<file path="src/rtl/blur_writeback_if.sv">
// Handshake/bus bundle between the blur convolver, the writeback stage and the blurred-image memory.
interface blur_writeback_if #(
   parameter int unsigned IMG_W = 200,
   parameter int unsigned IMG_H = 200
);
   localparam int unsigned XW = $clog2(IMG_W);
   localparam int unsigned YW = (IMG_H > 1) ? $clog2(IMG_H) : 1;

   logic          new_trans;
   logic          blur_complete;
   logic [7:0]    blurred_pixel;
   logic          wack;
   logic          wen_out;
   logic [XW-1:0] x_addr_out;
   logic [YW-1:0] y_addr_out;
   logic [7:0]    wdat_out;
   logic          frame_done;
   logic          busy;
   logic          err;

   modport slave (
      input  new_trans, blur_complete, blurred_pixel, wack,
      output wen_out, x_addr_out, y_addr_out, wdat_out, frame_done, busy, err
   );

   modport master (
      output new_trans, blur_complete, blurred_pixel, wack,
      input  wen_out, x_addr_out, y_addr_out, wdat_out, frame_done, busy, err
   );
endinterface

</file>
<file path="src/rtl/blur_writeback.sv">
// Blurred-pixel writeback: tags each pixel with its scan-order coordinate, queues it,
// and writes it to the blurred-image memory through a wen/wack handshake.
module blur_writeback #(
   parameter int unsigned IMG_W      = 200,
   parameter int unsigned IMG_H      = 200,
   parameter int unsigned FIFO_DEPTH = 4,
   parameter int unsigned SERPENTINE = 1
) (
   input logic             clk,
   input logic             n_rst,
   blur_writeback_if.slave bus
);
   localparam int unsigned XW    = $clog2(IMG_W);
   localparam int unsigned YW    = (IMG_H > 1) ? $clog2(IMG_H) : 1;
   localparam int unsigned PW    = $clog2(FIFO_DEPTH);
   localparam int unsigned TOTAL = IMG_W * IMG_H;
   localparam int unsigned CW    = $clog2(TOTAL + 1);

   typedef enum logic [1:0] {IDLE, RUN, DRAIN, DONE} state_t;

   typedef struct packed {
      logic [XW-1:0] x;
      logic [YW-1:0] y;
      logic [7:0]    pix;
   } entry_t;

   state_t        state;
   entry_t        mem [FIFO_DEPTH];
   entry_t        head;
   logic [PW-1:0] wr_ptr;
   logic [PW-1:0] rd_ptr;
   logic [PW:0]   count;
   logic [PW:0]   count_nxt;
   logic [XW-1:0] x;
   logic [XW-1:0] x_nxt;
   logic [YW-1:0] y;
   logic [YW-1:0] y_nxt;
   logic [CW-1:0] pix_cnt;
   logic          err;
   logic          frame_done;
   logic          empty;
   logic          full;
   logic          pop;
   logic          in_run;
   logic          push;
   logic          drop;
   logic          stray;
   logic          last_px;

   // Handshake qualifiers; a full FIFO still accepts a push when it pops in the same cycle
   always_comb begin
      empty   = (count == '0);
      full    = (count == (PW+1)'(FIFO_DEPTH));
      pop     = !empty && bus.wack;
      in_run  = (state == RUN) && bus.blur_complete;
      push    = in_run && (!full || pop);
      drop    = in_run && full && !pop;
      stray   = bus.blur_complete && (state != RUN);
      last_px = in_run && (pix_cnt == CW'(TOTAL - 1));
      count_nxt = count;
      if (push && !pop)
         count_nxt = count + (PW+1)'(1);
      else if (!push && pop)
         count_nxt = count - (PW+1)'(1);
   end

   // Scan-order coordinate advance; wraps to the origin after the final pixel of the frame
   always_comb begin
      x_nxt = x;
      y_nxt = y;
      if (last_px) begin
         x_nxt = '0;
         y_nxt = '0;
      end else if ((SERPENTINE != 0) && y[0]) begin
         if (x == '0)
            y_nxt = y + YW'(1);
         else
            x_nxt = x - XW'(1);
      end else begin
         if (x == XW'(IMG_W - 1)) begin
            y_nxt = y + YW'(1);
            if (SERPENTINE == 0)
               x_nxt = '0;
         end else begin
            x_nxt = x + XW'(1);
         end
      end
   end

   always_ff @(posedge clk) begin
      if (!n_rst) begin
         state      <= IDLE;
         wr_ptr     <= '0;
         rd_ptr     <= '0;
         count      <= '0;
         x          <= '0;
         y          <= '0;
         pix_cnt    <= '0;
         err        <= 1'b0;
         frame_done <= 1'b0;
      end else if (bus.new_trans) begin
         state      <= RUN;
         wr_ptr     <= '0;
         rd_ptr     <= '0;
         count      <= '0;
         x          <= '0;
         y          <= '0;
         pix_cnt    <= '0;
         err        <= 1'b0;
         frame_done <= 1'b0;
      end else begin
         frame_done <= 1'b0;
         count      <= count_nxt;
         if (push)
            wr_ptr <= wr_ptr + PW'(1);
         if (pop)
            rd_ptr <= rd_ptr + PW'(1);
         if (drop || stray)
            err <= 1'b1;
         // Dropped pixels still consume a coordinate so later pixels land correctly
         if (in_run) begin
            x       <= x_nxt;
            y       <= y_nxt;
            pix_cnt <= last_px ? '0 : pix_cnt + CW'(1);
         end
         case (state)
            RUN: begin
               if (last_px) begin
                  if (count_nxt == '0) begin
                     state      <= DONE;
                     frame_done <= 1'b1;
                  end else begin
                     state <= DRAIN;
                  end
               end
            end
            DRAIN: begin
               if (count_nxt == '0) begin
                  state      <= DONE;
                  frame_done <= 1'b1;
               end
            end
            default: ;
         endcase
      end
   end

   // Queue storage needs no reset: the head is only exposed while the FIFO is non-empty
   always_ff @(posedge clk) begin
      if (push)
         mem[wr_ptr] <= {x, y, bus.blurred_pixel};
   end

   assign head           = mem[rd_ptr];
   assign bus.wen_out    = !empty;
   assign bus.x_addr_out = empty ? '0 : head.x;
   assign bus.y_addr_out = empty ? '0 : head.y;
   assign bus.wdat_out   = empty ? '0 : head.pix;
   assign bus.frame_done = frame_done;
   assign bus.busy       = (state == RUN) || (state == DRAIN);
   assign bus.err        = err;
endmodule

</file>
<file path="src/flat_wrapper.sv">
// flat-port wrapper written by rule: the top's interface ports become plain ports
module blur_writeback_flat 
#(
   parameter int unsigned IMG_W      = 200,
   parameter int unsigned IMG_H      = 200,
   parameter int unsigned FIFO_DEPTH = 4,
   parameter int unsigned SERPENTINE = 1
)
  (clk, n_rst, bus_new_trans, bus_blur_complete, bus_blurred_pixel, bus_wack, bus_wen_out, bus_x_addr_out, bus_y_addr_out, bus_wdat_out, bus_frame_done, bus_busy, bus_err);
  blur_writeback_if #(.IMG_W(IMG_W), .IMG_H(IMG_H)) bus_i ();
  input logic clk;
  input logic n_rst;
  input wire logic [$bits(bus_i.new_trans)-1:0] bus_new_trans;
  input wire logic [$bits(bus_i.blur_complete)-1:0] bus_blur_complete;
  input wire logic [$bits(bus_i.blurred_pixel)-1:0] bus_blurred_pixel;
  input wire logic [$bits(bus_i.wack)-1:0] bus_wack;
  output wire logic [$bits(bus_i.wen_out)-1:0] bus_wen_out;
  output wire logic [$bits(bus_i.x_addr_out)-1:0] bus_x_addr_out;
  output wire logic [$bits(bus_i.y_addr_out)-1:0] bus_y_addr_out;
  output wire logic [$bits(bus_i.wdat_out)-1:0] bus_wdat_out;
  output wire logic [$bits(bus_i.frame_done)-1:0] bus_frame_done;
  output wire logic [$bits(bus_i.busy)-1:0] bus_busy;
  output wire logic [$bits(bus_i.err)-1:0] bus_err;
  assign bus_i.new_trans = bus_new_trans;
  assign bus_i.blur_complete = bus_blur_complete;
  assign bus_i.blurred_pixel = bus_blurred_pixel;
  assign bus_i.wack = bus_wack;
  assign bus_wen_out = bus_i.wen_out;
  assign bus_x_addr_out = bus_i.x_addr_out;
  assign bus_y_addr_out = bus_i.y_addr_out;
  assign bus_wdat_out = bus_i.wdat_out;
  assign bus_frame_done = bus_i.frame_done;
  assign bus_busy = bus_i.busy;
  assign bus_err = bus_i.err;
  blur_writeback #(.IMG_W(IMG_W), .IMG_H(IMG_H), .FIFO_DEPTH(FIFO_DEPTH), .SERPENTINE(SERPENTINE)) u_core (.clk(clk), .n_rst(n_rst), .bus(bus_i));
endmodule
</file>
<file path="config.mk">
export PLATFORM = ihp-sg13g2
export DESIGN_NAME = blur_writeback_flat
export DESIGN_NICKNAME = d
export VERILOG_FILES = /design/src/rtl/blur_writeback_if.sv /design/src/rtl/blur_writeback.sv /design/src/flat_wrapper.sv
export SDC_FILE = /design/constraint.sdc
export NUM_CORES = 1
export LEC_CHECK = 0
export ABC_AREA = 1
export BUFFER_PORTS_ARGS = -buffer_cell sg13g2_buf_2
export CORE_MARGIN = 20
export CORE_UTILIZATION = 60
export DETAILED_ROUTE_END_ITERATION = 7
export PLACE_DENSITY_LB_ADDON = 0.3
export SLEW_MARGIN = 20
export SYNTH_ARGS = -nofsm -noshare
export SYNTH_HDL_FRONTEND = slang
export SYNTH_SLANG_ARGS = --single-unit
</file>
<file path="constraint.sdc">
create_clock -name clk -period 1.83 [get_ports clk]
set_input_delay 0.183 -clock clk [delete_from_list [all_inputs] [get_ports clk]]
set_output_delay 0.183 -clock clk [all_outputs]
set_load 0.02 [all_outputs]
</file>
======== Word level (Yosys, flattened, before mapping) ========
Memory sizes are Yosys's and may differ from the RTL's. A register that Yosys moved wholly into a read port is not among the register bits.
Cells that the tools add are included.
cells by class
  add/subtract/negate cells ............... 8
  eq/ne operators ......................... 13
  mux-type cells .......................... 26
  bitwise logic cells ..................... 1
  reduce and logical (&&, ||, !) cells .... 27
operator list
  kind                                                    count
  two-way mux 8 bit                                       11
  adder 16 x 1 -> 16 bit (second input constant)          1
  adder 8 x 1 -> 8 bit (second input constant)            2
  == test 16 bit (second input constant)                  1
  two-way mux 16 bit                                      1
  AND reduction 3 bit                                     4
  logical AND 1 bit                                       9
  == test 8 bit (second input constant)                   1
  logical NOT 8 bit                                       1
  two-way mux 2 bit                                       4
  subtractor 8 x 1 -> 8 bit (second input constant)       1
  logical NOT 3 bit                                       2
  two-way mux 1 bit                                       6
  two-way mux 3 bit                                       2
  inequality test 2 x 1 -> 1 bit (second input constant)  3
  inequality test 3 x 2 -> 1 bit (second input constant)  2
  inequality test 3 bit (second input constant)           2
  nonzero test 3 bit                                      2
  adder 2 x 1 -> 2 bit (second input constant)            2
  logical NOT 1 bit                                       4
  case mux 2 bit (2 select lines)                         1
  adder 3 x 1 -> 3 bit (second input constant)            1
  == test 3 bit (second input constant)                   1
  logical OR 1 bit                                        3
  other kinds (8)                                         8
storage, ports and cells
  register bits ........................... 43
  RAM bits ................................ 96
  bits of input ports ..................... 13
  output and inout port bits .............. 28
  word-level logic and storage cells ...... 87
  memories kept ........................... 1
memories
  memory      depth  width  read ports  clocked after memory_dff  wr ports  line                  text
  u_core.mem  4      24     1           1                         1         blur_writeback.sv:28  entry_t mem [FIFO_DEPTH];

======== Logic depth before layout (Yosys ltp) ========
Gate-level depths: netlist of run 1.
  depth in word-level cells ............... 14
  mapped depth ............................ 14
  depth with buffers taken out ............ 13

======== Least setup slack after synthesis of run 1 ========
No wires, ideal clock.
  path type ............................... reg-to-reg
  from .................................... reg u_core.state[1]
  to ...................................... reg u_core.pix_cnt[15]
  library setup time ...................... 0.118 ns
  arrival ................................. 1.269 ns
  required time ........................... 1.712 ns
  setup slack ............................. 0.443 ns
  cell stages (with the launch flop) ...... 13
  buffers on the path ..................... 1
  clock period less this slack ............ 1.387 ns
  cells stage by stage .................... dfrbpq_1 inv_4 nand3_1 buf_4 nor2_2 nand3_1 nor3_2 nand3_1 nor2_2 nand2_2 nor2_2 nand3_1 nor2b_1
on the way
  cells in the longest elaborated chain, start to end .. 4
ends and longest elaborated chain
  item                        line                   text
  start: declaration          blur_writeback.sv:27   state_t state;
  start signal: assignment    blur_writeback.sv:92   state <= IDLE;
  start signal: assignment    blur_writeback.sv:102  state <= RUN;
  start signal: assignment    blur_writeback.sv:130  state <= DONE;
  == test 2 x 1 -> 1 bit (*)  blur_writeback.sv:55   in_run = (state == RUN) && bus.blur_complete;
  logical AND 1 bit (*)       blur_writeback.sv:55
  logical AND 1 bit           blur_writeback.sv:59   last_px = in_run && (pix_cnt == CW'(TOTAL - 1));
  two-way mux 16 bit          blur_writeback.sv:124  pix_cnt <= last_px ? '0 : pix_cnt + CW'(1);
  end signal: assignment      blur_writeback.sv:124
  end: declaration            blur_writeback.sv:38   logic [CW-1:0] pix_cnt;
Every way passes the cells marked *; elsewhere a longest branch is shown, timed or not.
A chain may end at the register's enable or synchronous reset.

======== Worst setup path in the final report of run 1 ========
  from .................................... reg u_core.count[0]
  to ...................................... out bus_wdat_out[7]
on the way
  cells in the longest elaborated chain, start to end .. 2
ends and longest elaborated chain
  item                      line                   text
  start: declaration        blur_writeback.sv:32   logic [PW:0] count;
  start signal: assignment  blur_writeback.sv:113  count <= count_nxt;
  logical NOT 3 bit         blur_writeback.sv:52   empty = (count == '0);
  two-way mux 8 bit         blur_writeback.sv:158  assign bus.wdat_out = empty ? '0 : head.pix;
  end: declaration          flat_wrapper.sv:20     output wire logic [$bits(bus_i.wdat_out)-1:0] bus_wdat_out;
No other way between the ends.

==> results_tabular.tex, run 1 <==
\begin{tabular}{lr}
\hline
Metric & Value \\
\hline
\multicolumn{2}{l}{\textbf{Clock tree}} \\
TritonCTS buffer count & 49 \\
CTS clk-pin slew, worst paths & 0.03 ns \\
Clock tree buffer depth & 3 \\
\# H-tree levels & 5 \\
Clock tree from TritonCTS & built \\
Source-to-sink clock delay at the later pin of the worst-skew pair & 0.37 ns \\
Count of clock tree sinks & 141 \\
Clock tree root driver cell & sg13g2\_buf\_8 \\
\multicolumn{2}{l}{\textbf{Placement}} \\
Placed Cells incl. Taps & 1028 \\
Detail Placement HPWL & 15800 um \\
Placement-stage worst setup slack & 0.191 ns \\
Port bufs & 40 \\
Post-placement cell area & 0.0141 mm2 \\
Final GP Congestion & 0.469 \\
\multicolumn{2}{l}{\textbf{Floorplan}} \\
Well Taps & 0 \\
DIE AREA & 0.0342 mm2 \\
Core Area & 0.0202 mm2 \\
Number of rows created at floorplan & 37 \\
Die outline width & 185 um \\
Floorplan die height & 185 um \\
Initial core utilization & 62.3\% \\
Total I/O pin count & 41 \\
\multicolumn{2}{l}{\textbf{Critical path}} \\
Crit start category & register \\
Required arrival time at the worst endpoint & 1.65 ns \\
Arrival time at the worst endpoint & 1.50 ns \\
Slowest cell on the critical path & sg13g2\_buf\_1 \\
Maximum fanout along the worst path & 8 \\
Endpoint class of the critical path & output pin \\
List of cells traversed by the critical path & nor3\_1 -> buf\_1 -> buf\_1 -> buf\_2 -> a21oi\_1 -> buf\_2 \\
Largest incremental delay on the critical path & 0.22 ns \\
Start-to-end type of the worst setup path & reg2out \\
\multicolumn{2}{l}{\textbf{Global route}} \\
Aggregate global-route resource usage & 9.18\% \\
First-pass GRT wire length & 37000 um \\
Pin count of the biggest net entering global routing & 17 \\
Global-route congestion overflow total & 0 \\
Initial antenna violation count & 0 \\
Vias in the first global route & 6151 \\
\multicolumn{2}{l}{\textbf{Routing}} \\
Wire per inst & 20.8 um \\
Final ANT Viol Nets & 0 \\
Pre-antenna DRT Iters & 5 \\
Vias per std cell & 5.61 \\
Number of DRC violations after detailed routing & 0 \\
Final WL & 22800 um \\
Via Count & 6147 \\
Initial DRC Count & 397 \\
\multicolumn{2}{l}{\textbf{Timing}} \\
Number of setup violations in the final report & 0 \\
Least setup slack across all paths after layout & 0.144 ns \\
Period utilisation layout & 92.1\% \\
Minimum period implied by the final worst setup slack & 1.69 ns \\
Worst slew pin tran & 0.245 ns \\
Setup repair after global routing missed its margin & false \\
Setup TNS & 0 ns \\
Count of endpoints failing hold in the final timing report & 0 \\
Maximum achievable frequency & 0.593 GHz \\
Pins over their slew limit & 0 \\
Clock skew & 0.0154 ns \\
Worst rel slew slack & 90.2\% \\
Fin Hold WS & 0.0512 ns \\
Pins over their fanout limit & 1 \\
\multicolumn{2}{l}{\textbf{Power and ir drop}} \\
Power density over the cells & 524 mW/mm2 \\
Part of the total power dissipated in sequential elements & 52.1\% \\
Gate power share & 2.7\% \\
Clock Power Share & 45.2\% \\
Net load switching power & 1.29 mW \\
Static leakage power & 385 nW \\
Switching fraction of total power & 15.7\% \\
Total chip power & 8.25 mW \\
Worst vdd rail ir drop & 9980 uV \\
Internal Power & 6.96 mW \\
\multicolumn{2}{l}{\textbf{Final layout}} \\
Register Area & 0.00691 mm2 \\
Final-layout fill cell count & 823 \\
Post-route cell area & 0.0158 mm2 \\
Leading cell type in the layout, fill and taps excluded & sg13g2\_tiehi \\
Post-layout net count & 1097 \\
Share of final-layout standard cells stronger than drive strength 1 & 10.2\% \\
Final antenna diode count & 0 \\
Final core utilization & 78.0\% \\
Synth-to-layout area growth & 25.1\% \\
Post-route non-filler standard cell count & 1095 \\
Combined area of the multi-input logic cells & 0.00484 mm2 \\
Commonest cells after routing, fill and taps aside & 141 x sg13g2\_tiehi, 140 x sg13g2\_dfrbpq\_1, 111 x sg13g2\_nand2\_1, 107 x sg13g2\_o21ai\_1, 95 x sg13g2\_a21oi\_1 \\
\multicolumn{2}{l}{\textbf{Synth}} \\
Post-Syn Instances & 830 \\
Synth Warn \# & 1 \\
Cell taking the most area after synthesis & sg13g2\_dfrbpq\_1 \\
Per-instance average area after synthesis & 15.2 um2 \\
Share of the synthesized area in the top cell type & 54.8\% \\
Sequential share of the synthesized area & 54.8\% \\
Flip-flop and latch count after synthesis & 141 \\
Cells taking the most area after synthesis & sg13g2\_dfrbpq\_1 55\%, sg13g2\_o21ai\_1 7.7\%, sg13g2\_a21oi\_1 6.8\% \\
Number of distinct standard cells referenced by the synthesized netlist & 28 \\
Post-Synthesis Cell Area & 0.0126 mm2 \\
\multicolumn{2}{l}{\textbf{Run status}} \\
Result of the run & finished with violations \\
Failing checks & max-fanout violations \\
\multicolumn{2}{l}{\textbf{Min path}} \\
Type of the tightest min-delay check & in2reg \\
\multicolumn{2}{l}{\textbf{Flow run}} \\
Max capacitance violation total & 0 \\
\hline
\end{tabular}
-- worst max-delay path: cells and delay by family (launching register included) --
kind	cells	cell delay, ns
AOI/OAI and AO/OA	1	0.07
and+or+nand+nor	1	0.16
buffers and inverters	4	0.69
DFF	1	0.21
-- synthesized netlist by cell type --
master           count
sg13g2_nor2_2        4
sg13g2_nand2_1     111
sg13g2_buf_4         1
sg13g2_nor2b_2       1
sg13g2_nor3_2        4
sg13g2_nand2b_1     53
sg13g2_inv_2         2
sg13g2_nor2b_1       7
sg13g2_nor3_1       23
sg13g2_nor2_1       74
sg13g2_nand3b_1      3
sg13g2_dfrbpq_1    141
sg13g2_nand4_1       6
sg13g2_xnor2_1       3
sg13g2_nand2_2       1
sg13g2_a22oi_1       3
sg13g2_buf_2         2
sg13g2_a21o_1        1
sg13g2_and2_1        1
sg13g2_o21ai_1     107
sg13g2_inv_4         1
sg13g2_inv_1        82
sg13g2_a21oi_1      95
sg13g2_nor4_1        6
sg13g2_xor2_1       10
sg13g2_tiehi         1
sg13g2_buf_1        47
sg13g2_nand3_1      40
-- logic make-up (layout without fill, tap and decap cells) --
logic type | Yosys count | in the layout | synth area share [%]
other | 1 | 141 | 0.0576
AND/OR/NAND/NOR | 334 | 334 | 22.0
buffers and inverters | 135 | 260 | 6.71
XOR/XNOR | 13 | 13 | 1.50
AO/OA/AOI/OAI | 206 | 206 | 14.9
flip-flops | 141 | 141 | 54.8
-- per-layer routing --
layer | routed length [um] | share of wire [%] | global-route usage, % | up-vias
Metal4 | 930 | 4.1 | 0.146 | 2
Metal5 | 13 | 0.057 | 0 | -
Metal3 | 9210 | 40 | 13.4 | 174
Metal1 | - | - | - | 3206
Metal2 | 12600 | 55 | 24.4 | 2765
-- final cells by class --
type                            instances  share of cell area [%]
Multi-Input combinational cell        553                    30.7
Timing Repair Buffer                  113                    5.94
Tie cell                              141                    6.50
Clock buffer                           49                    9.55
Sequential cell                       141                    43.9
Clock inverter                         13                   0.449
Inverter                               85                    3.01
-- state kept, by name, summed over array words and instances, names as in the netlist, named ones only --
signal	count
u_core.mem	96
u_core.pix_cnt	16
u_core.x	8
u_core.y	8
u_core.count	3
u_core.rd_ptr	2
u_core.state	2
u_core.wr_ptr	2
u_core.bus.err	1
u_core.bus.frame_done	1
-- what timing repair did --
action,in CTS,in global routing
endpoints found under the hold margin,1,1
setup buffers,0,3
resized for setup,0,5
setup endpoints to repair,0,21
hold buffers,1,1
-- power groups by stage --
stage          Combinational (mW)  Sequential, mW  Clock, mW
4_1_cts                     0.213            4.29       3.75
2_1_floorplan               0.154            4.32          0
5_1_grt                     0.251            4.30       3.91
3_3_place_gp                0.199            4.33          0
3_5_place_dp                0.205            4.33          0
6_report                    0.222            4.30       3.73
-- worst paths after layout --
check	start	endpoint	slack (ns)	cells after the start
worst max-delay path	u_core.count[0]	bus_wdat_out[7]	0.14	6
worst min register to register	u_core.bus.err	u_core.bus.err	0.28	2
worst max register to register	u_core.pix_cnt[1]	u_core.y[6]	0.21	9
worst min-delay path	bus_blurred_pixel[4]	u_core.mem[2][4]	0.05	3
Note: power is estimated with default switching activity, not from simulation.
==> inputs of run 2 (changes only) <==
--- a/config.mk
+++ b/config.mk
@@ -11,6 +11,7 @@
 export CORE_UTILIZATION = 60
 export DETAILED_ROUTE_END_ITERATION = 7
 export PLACE_DENSITY_LB_ADDON = 0.3
+export RECOVER_POWER = 50
 export SLEW_MARGIN = 20
 export SYNTH_ARGS = -nofsm -noshare
 export SYNTH_HDL_FRONTEND = slang
==> run 2 against run 1 <==
  * The flow still finishes with violations (max-fanout violations)
  * Sequential share of layout area about the same
  * Cell count unchanged
  * Critical path depth unchanged
  * Combinational power about the same
  * Final area about the same
  * Critical path type unchanged
  * Critical endpoint unchanged
  * Largest power group unchanged
==> results_tabular.tex, run 2 (synthesis results as in run 1) <==
\begin{tabular}{lr}
\hline
Metric & Value \\
\hline
\multicolumn{2}{l}{\textbf{Floorplan}} \\
Number of rows created at floorplan & 37 (unchanged) \\
Well Taps & 0 (unchanged) \\
Core Area & 0.0202 mm2 (unchanged) \\
DIE AREA & 0.0342 mm2 (unchanged) \\
Total I/O pin count & 41 (unchanged) \\
Initial core utilization & 62.3\% (unchanged) \\
Die outline width & 185 um (unchanged) \\
Floorplan die height & 185 um (unchanged) \\
\multicolumn{2}{l}{\textbf{Critical path}} \\
Worst reg2reg setup slack & 0.18 ns (-0.03 ns) \\
Worst path top cell family by delay & buffers and inverters \\
Bufs and invs on worst path & 4 (unchanged) \\
Maximum fanout along the worst path & 8 (unchanged) \\
Crit Reg-Reg Startpoint & u\_core.pix\_cnt[1] \\
Required arrival time at the worst endpoint & 1.65 ns (about the same) \\
Crit start category & register \\
Start-to-end type of the worst setup path & reg2out \\
Worst r2r path cells & 9 (unchanged) \\
CP Depth & 6 (unchanged) \\
Worst setup path startpoint & u\_core.count[0] \\
Endpoint class of the critical path & output pin \\
Termination of the worst setup path & bus\_wdat\_out[7] \\
Arrival time at the worst endpoint & 1.50 ns (about the same) \\
Slowest cell on the critical path & sg13g2\_buf\_1 \\
List of cells traversed by the critical path & nor3\_1 -> buf\_1 -> buf\_1 -> buf\_2 -> a21oi\_1 -> buf\_2 \\
Reg-to-reg critical path endpoint & u\_core.y[6] \\
Largest incremental delay on the critical path & 0.22 ns (about the same) \\
\multicolumn{2}{l}{\textbf{Clock tree}} \\
Clock tree root driver cell & sg13g2\_buf\_8 \\
Source-to-sink clock delay at the later pin of the worst-skew pair & 0.37 ns (about the same) \\
\# H-tree levels & 5 (unchanged) \\
Clock tree from TritonCTS & built \\
Clock tree buffer depth & 3 (unchanged) \\
Count of clock tree sinks & 141 (unchanged) \\
CTS clk-pin slew, worst paths & 0.03 ns (about the same) \\
TritonCTS buffer count & 49 (unchanged) \\
\multicolumn{2}{l}{\textbf{Flow run}} \\
Max capacitance violation total & 0 (unchanged) \\
\multicolumn{2}{l}{\textbf{Placement}} \\
Detail Placement HPWL & 15800 um (unchanged) \\
Placement-stage worst setup slack & 0.191 ns (unchanged) \\
Port bufs & 40 (unchanged) \\
Final GP Congestion & 0.469 (unchanged) \\
\multicolumn{2}{l}{\textbf{Min path}} \\
Type of the tightest min-delay check & in2reg \\
Hold Path Origin & bus\_blurred\_pixel[4] \\
\multicolumn{2}{l}{\textbf{Routing}} \\
Via Count & 6143 (-0.065\%) \\
Wire per inst & 20.8 um (about the same) \\
Pre-antenna DRT Iters & 5 (unchanged) \\
Final ANT Viol Nets & 0 (unchanged) \\
Final WL & 22800 um (about the same) \\
Metal2 Wirelength & 12600 um (+0.12\%) \\
Routed wire length on Metal3 & 9200 um (about the same) \\
Initial DRC Count & 394 (-0.76\%) \\
Metal4 Wirelength & 921 um (-0.97\%) \\
Number of DRC violations after detailed routing & 0 (unchanged) \\
Vias per std cell & 5.61 (about the same) \\
\multicolumn{2}{l}{\textbf{Global route}} \\
Global-route congestion overflow total & 0 (unchanged) \\
Vias in the first global route & 6151 (unchanged) \\
Pin count of the biggest net entering global routing & 17 (unchanged) \\
Aggregate global-route resource usage & 9.18\% (unchanged) \\
Initial antenna violation count & 0 (unchanged) \\
First-pass GRT wire length & 37000 um (unchanged) \\
\multicolumn{2}{l}{\textbf{Timing}} \\
Worst rel slew slack & 90.2\% (about the same) \\
Maximum achievable frequency & 0.595 GHz (+0.27\%) \\
Worst slew pin tran & 0.245 ns (-0.0000587 ns) \\
Number of setup violations in the final report & 0 (unchanged) \\
Minimum period implied by the final worst setup slack & 1.68 ns (-0.00459 ns) \\
Pins over their slew limit & 0 (unchanged) \\
Clock skew & 0.0154 ns (+0.000000700 ns) \\
Period utilisation layout & 91.9\% (-0.25 points) \\
Least setup slack across all paths after layout & 0.149 ns (+0.00459 ns) \\
Pins over their fanout limit & 1 (unchanged) \\
Count of endpoints failing hold in the final timing report & 0 (unchanged) \\
\multicolumn{2}{l}{\textbf{Power and ir drop}} \\
Worst vdd rail ir drop & 9980 uV (about the same) \\
Power density over the cells & 524 mW/mm2 (about the same) \\
Total chip power & 8.25 mW (about the same) \\
Static leakage power & 386 nW (+0.21\%) \\
\multicolumn{2}{l}{\textbf{Final layout}} \\
Leading cell type in the layout, fill and taps excluded & sg13g2\_tiehi \\
Largest registers & u\_core.mem (96), u\_core.pix\_cnt (16) \\
Final antenna diode count & 0 (unchanged) \\
Commonest cells after routing, fill and taps aside & 141 x sg13g2\_tiehi, 140 x sg13g2\_dfrbpq\_1, 111 x sg13g2\_nand2\_1, 107 x sg13g2\_o21ai\_1, 95 x sg13g2\_a21oi\_1 \\
Post-layout net count & 1097 (unchanged) \\
Share of final-layout standard cells stronger than drive strength 1 & 9.77\% (-0.46 points) \\
Synth-to-layout area growth & 25.0\% (about the same) \\
Most flop-heavy register & u\_core.mem \\
Combined area of the multi-input logic cells & 0.00483 mm2 (about the same) \\
Final-layout fill cell count & 822 (-0.12\%) \\
Register Area & 0.00691 mm2 (unchanged) \\
Number of flip-flops in the largest register & 96 (unchanged) \\
\multicolumn{2}{l}{\textbf{Run status}} \\
Result of the run & finished with violations \\
Failing checks & max-fanout violations \\
\hline
\end{tabular}
-- run 2: changes by cell type in the layout (fill, tap and decap cells not counted) --
cell and change:
sg13g2_buf_2 -4, sg13g2_buf_1 +4, sg13g2_nor2_1 +1, sg13g2_nor2_2 -1
-- run 2: through the flow --
step                      hold WS, ns  std cells  instance area (um2)  utilization (%)  setup TNS [ns]
after CTS                     0.00305       1091                15700             77.7               0
final                          0.0512       1095                15700             77.9               0
after global placement          0.274       1028                14100             69.8               0
after global routing           0.0153       1095                15700             77.9         -0.0120
after detailed placement        0.277       1028                14100             69.8               0
after floorplan                 0.262        970                13600                -               0
-- run 2: timing repair --
| item | 4_1_cts | 5_1_grt |
|---|---|---|
| resized for setup | 0 | 5 |
| hold endpoints to repair | 1 | 1 |
| hold buffers | 1 | 1 |
| setup buffers | 0 | 3 |
| setup endpoints to repair | 0 | 21 |
-- run 2: worst min-delay path by stage --
| stage | to | slack, ns | cells after the start |
|---|---|---|---|
| 6_report | u_core.mem[2][4] | 0.05 | 3 |
| 4_1_cts | u_core.bus.err | 0.003 | 3 |
| 3_5_place_dp | u_core.y[3] | 0.28 | 2 |
| 5_1_grt | u_core.mem[1][1] | 0.02 | 3 |
| 3_3_place_gp | u_core.mem[0][23] | 0.27 | 2 |
| 2_1_floorplan | u_core.y[3] | 0.26 | 2 |
-- run 2: area by class of cell --
cell class,count,share of cell area [%]
Clock buffer,49,9.56
Clock inverter,13,0.450
Inverter,85,3.01
Multi-Input combinational cell,553,30.7
Sequential cell,141,43.9
Tie cell,141,6.50
Timing Repair Buffer,113,5.90
-- run 2: routing by layer --
metal   up-vias  GRT usage [%]  share of wire (%)
Metal5        -              0              0.057
Metal1     3205              -                  -
Metal3      176           13.4                 40
Metal4        2          0.146                4.0
Metal2     2760           24.4                 55
-- run 2: worst reg2reg max path, stage by stage, from the launching register on --
cell and delay, ns:
sg13g2_dfrbpq_1 0.20, sg13g2_nand3_1 0.14, sg13g2_nor2_1 0.16, sg13g2_nand3_1 0.19
sg13g2_nor2_1 0.15, sg13g2_nand4_1 0.19, sg13g2_buf_1 0.13, sg13g2_nand2b_1 0.11
sg13g2_a21oi_1 0.12, sg13g2_nor3_1 0.11
-- run 2: power breakdown --
part,switching [mW],internal (mW)
logic,0.145,0.0763
registers,0.0256,4.27
clock network,1.12,2.61
total,1.29,6.96
==> inputs of run 3 (changes only) <==
--- a/config.mk
+++ b/config.mk
@@ -10,7 +10,7 @@
 export CORE_MARGIN = 20
 export CORE_UTILIZATION = 60
 export DETAILED_ROUTE_END_ITERATION = 7
-export PLACE_DENSITY_LB_ADDON = 0.3
+export PLACE_DENSITY = 0.81
 export RECOVER_POWER = 50
 export SLEW_MARGIN = 20
 export SYNTH_ARGS = -nofsm -noshare
==> run 3 against run 2 <==
  * The run still ends with max-fanout violations unresolved
  * Clock power about the same
  * Via count down 1.4%
  * Hold slack worse by 0.021 ns
  * Count of clock-buffer cells in the layout is the same
  * Cell count is the same
  * Fmax down 0.34%
  * Clock skew down 0.0088 ns
  * Setup slack worse by 0.0058 ns
  * Final area decreased by 0.10%
  * Critical endpoint is now bus_y_addr_out[3]
  * Largest cell class unchanged
==> results_tabular.tex, run 3 (synthesis results as in run 1) <==
\begin{tabular}{lr}
\hline
Metric & Value \\
\hline
\multicolumn{2}{l}{\textbf{Run status}} \\
Result of the run & finished with violations \\
Failing checks & max-fanout violations \\
\multicolumn{2}{l}{\textbf{Timing}} \\
Pins over their slew limit & 0 (unchanged) \\
Setup repair after global routing missed its margin & false \\
Count of endpoints failing hold in the final timing report & 0 (unchanged) \\
Pins over their fanout limit & 1 (unchanged) \\
Setup TNS & 0 ns (unchanged) \\
Least setup slack across all paths after layout & 0.143 ns (-0.00581 ns) \\
Fin Hold WS & 0.0305 ns (-0.0208 ns) \\
Minimum period implied by the final worst setup slack & 1.69 ns (+0.00581 ns) \\
Worst slew pin tran & 0.272 ns (+0.0271 ns) \\
Number of setup violations in the final report & 0 (unchanged) \\
Period utilisation layout & 92.2\% (+0.32 points) \\
Clock skew & 0.00663 ns (-0.00876 ns) \\
Worst rel slew slack & 89.1\% (-1.1 points) \\
Maximum achievable frequency & 0.593 GHz (-0.34\%) \\
\multicolumn{2}{l}{\textbf{Flow run}} \\
Max capacitance violation total & 0 (unchanged) \\
\multicolumn{2}{l}{\textbf{Floorplan}} \\
Floorplan die height & 185 um (unchanged) \\
DIE AREA & 0.0342 mm2 (unchanged) \\
Die outline width & 185 um (unchanged) \\
Core Area & 0.0202 mm2 (unchanged) \\
Number of rows created at floorplan & 37 (unchanged) \\
Total I/O pin count & 41 (unchanged) \\
Initial core utilization & 62.3\% (unchanged) \\
Well Taps & 0 (unchanged) \\
\multicolumn{2}{l}{\textbf{Final layout}} \\
Post-route non-filler standard cell count & 1095 (unchanged) \\
Share of final-layout standard cells stronger than drive strength 1 & 9.41\% (-0.37 points) \\
Number of flip-flops in the largest register & 96 (unchanged) \\
Final-layout fill cell count & 867 (+5.5\%) \\
Synth-to-layout area growth & 24.8\% \\
Register Area & 0.00691 mm2 (about the same) \\
Largest registers & u\_core.mem (96), u\_core.pix\_cnt (16) \\
Commonest cells after routing, fill and taps aside & 141 x sg13g2\_dfrbpq\_1, 141 x sg13g2\_tiehi, 111 x sg13g2\_nand2\_1, 107 x sg13g2\_o21ai\_1, 96 x sg13g2\_inv\_1 \\
Post-route cell area & 0.0157 mm2 (-0.10\%) \\
Final core utilization & 77.8\% (-0.081 points) \\
Most flop-heavy register & u\_core.mem \\
Combined area of the multi-input logic cells & 0.00484 mm2 (+0.15\%) \\
Final antenna diode count & 0 (unchanged) \\
Post-layout net count & 1097 (unchanged) \\
\multicolumn{2}{l}{\textbf{Clock tree}} \\
\# H-tree levels & 5 (unchanged) \\
Clock tree buffer depth & 3 (unchanged) \\
CTS clk-pin slew, worst paths & 0.02 ns (about the same) \\
Count of clock tree sinks & 141 (unchanged) \\
Source-to-sink clock delay at the later pin of the worst-skew pair & 0.36 ns (about the same) \\
Clock tree root driver cell & sg13g2\_buf\_8 \\
Clock tree from TritonCTS & built \\
TritonCTS buffer count & 49 (unchanged) \\
Post-CTS Setup Bufs & 0 (unchanged) \\
\multicolumn{2}{l}{\textbf{Critical path}} \\
Crit start category & register \\
Maximum fanout along the worst path & 8 (unchanged) \\
Required arrival time at the worst endpoint & 1.65 ns (about the same) \\
Arrival time at the worst endpoint & 1.50 ns (about the same) \\
Start-to-end type of the worst setup path & reg2out \\
Endpoint class of the critical path & output pin \\
\multicolumn{2}{l}{\textbf{Power and ir drop}} \\
Static leakage power & 379 nW (-1.9\%) \\
Total chip power & 8.24 mW (-0.13\%) \\
Worst vdd rail ir drop & 29700 uV (+200\%) \\
Power density over the cells & 524 mW/mm2 (about the same) \\
\multicolumn{2}{l}{\textbf{Routing}} \\
Number of DRC violations after detailed routing & 0 (unchanged) \\
Wire per inst & 21.1 um (+1.3\%) \\
Metal2 Wirelength & 13300 um (+4.8\%) \\
Vias per std cell & 5.53 (-1.4\%) \\
Highest signal layer in the routed design & Metal4 \\
Metal4 Wirelength & 798 um (-13\%) \\
Via Count & 6054 (-1.4\%) \\
Pre-antenna DRT Iters & 5 (unchanged) \\
Initial DRC Count & 366 (-7.1\%) \\
Routed wire length on Metal3 & 9030 um (-1.8\%) \\
Final ANT Viol Nets & 0 (unchanged) \\
Final WL & 23100 um (+1.3\%) \\
\multicolumn{2}{l}{\textbf{Placement}} \\
Placement-stage worst setup slack & 0.229 ns (+0.0384 ns) \\
Port bufs & 40 (unchanged) \\
Post-placement cell area & 0.0142 mm2 (+0.27\%) \\
Placed Cells incl. Taps & 1032 (+0.39\%) \\
Detail Placement HPWL & 16200 um (+2.5\%) \\
Final GP Congestion & 0.453 (-3.3\%) \\
\multicolumn{2}{l}{\textbf{Global route}} \\
Initial antenna violation count & 0 (unchanged) \\
Pin count of the biggest net entering global routing & 17 (unchanged) \\
Aggregate global-route resource usage & 9.28\% (+0.10 points) \\
First-pass GRT wire length & 37400 um (+1.1\%) \\
Global-route congestion overflow total & 0 (unchanged) \\
Vias in the first global route & 5995 (-2.5\%) \\
\multicolumn{2}{l}{\textbf{Min path}} \\
Type of the tightest min-delay check & in2reg \\
\hline
\end{tabular}
run 3: cell types whose count changed in the layout (fill, tap and decap cells not counted), sizes merged:
| cell | delta |
|---|---|
| buf | +1 |
| dlygate4sd3 | -1 |
run 3: critical path, cell delays in order, from the launching register on:
cell             delay [ns]
sg13g2_dfrbpq_1        0.21
sg13g2_inv_1           0.14
sg13g2_buf_2           0.16
sg13g2_buf_2           0.15
sg13g2_buf_1           0.15
sg13g2_a21oi_1         0.09
sg13g2_o21ai_1         0.05
sg13g2_a21oi_1         0.08
sg13g2_buf_2           0.11
run 3: power breakdown:
part,switching [mW],total (mW),internal (mW)
clock network,1.12,3.72,2.61
registers,0.0271,4.30,4.27
logic,0.141,0.215,0.0737
total,1.28,8.24,6.95
run 3: area by class of cell:
cell class,instances,share of cell area (%)
Clock buffer,49,9.57
Clock inverter,13,0.450
Inverter,85,2.99
Multi-Input combinational cell,553,30.8
Sequential cell,141,43.9
Tie cell,141,6.51
Timing Repair Buffer,113,5.79
run 3: path summary, 6_finish.rpt:
check / from / end / slack (ns) / cells after the start
setup / recovery: register / bus_y_addr_out[3] / 0.14 / 8
hold / removal: bus_blur_complete / u_core.bus.err / 0.03 / 3
setup reg to reg: u_core.state[1] / u_core.mem[2][2] / 0.20 / 9
hold reg to reg: u_core.mem[0][5] / u_core.mem[0][5] / 0.28 / 2
run 3: repair_timing:
| item | 4_1_cts | 5_1_grt |
|---|---|---|
| hold buffers | 1 | 0 |
| endpoints found under the hold margin | 1 | 0 |
| gates resized for setup | 0 | 2 |
| endpoints found under the setup margin | 0 | 10 |
run 3: layer usage:
metal / GRT usage, % / up-vias
Metal5: 0 / -
Metal4: 0.0797 / 0
Metal3: 13.1 / 154
Metal2: 25.5 / 2687
Metal1: - / 3213
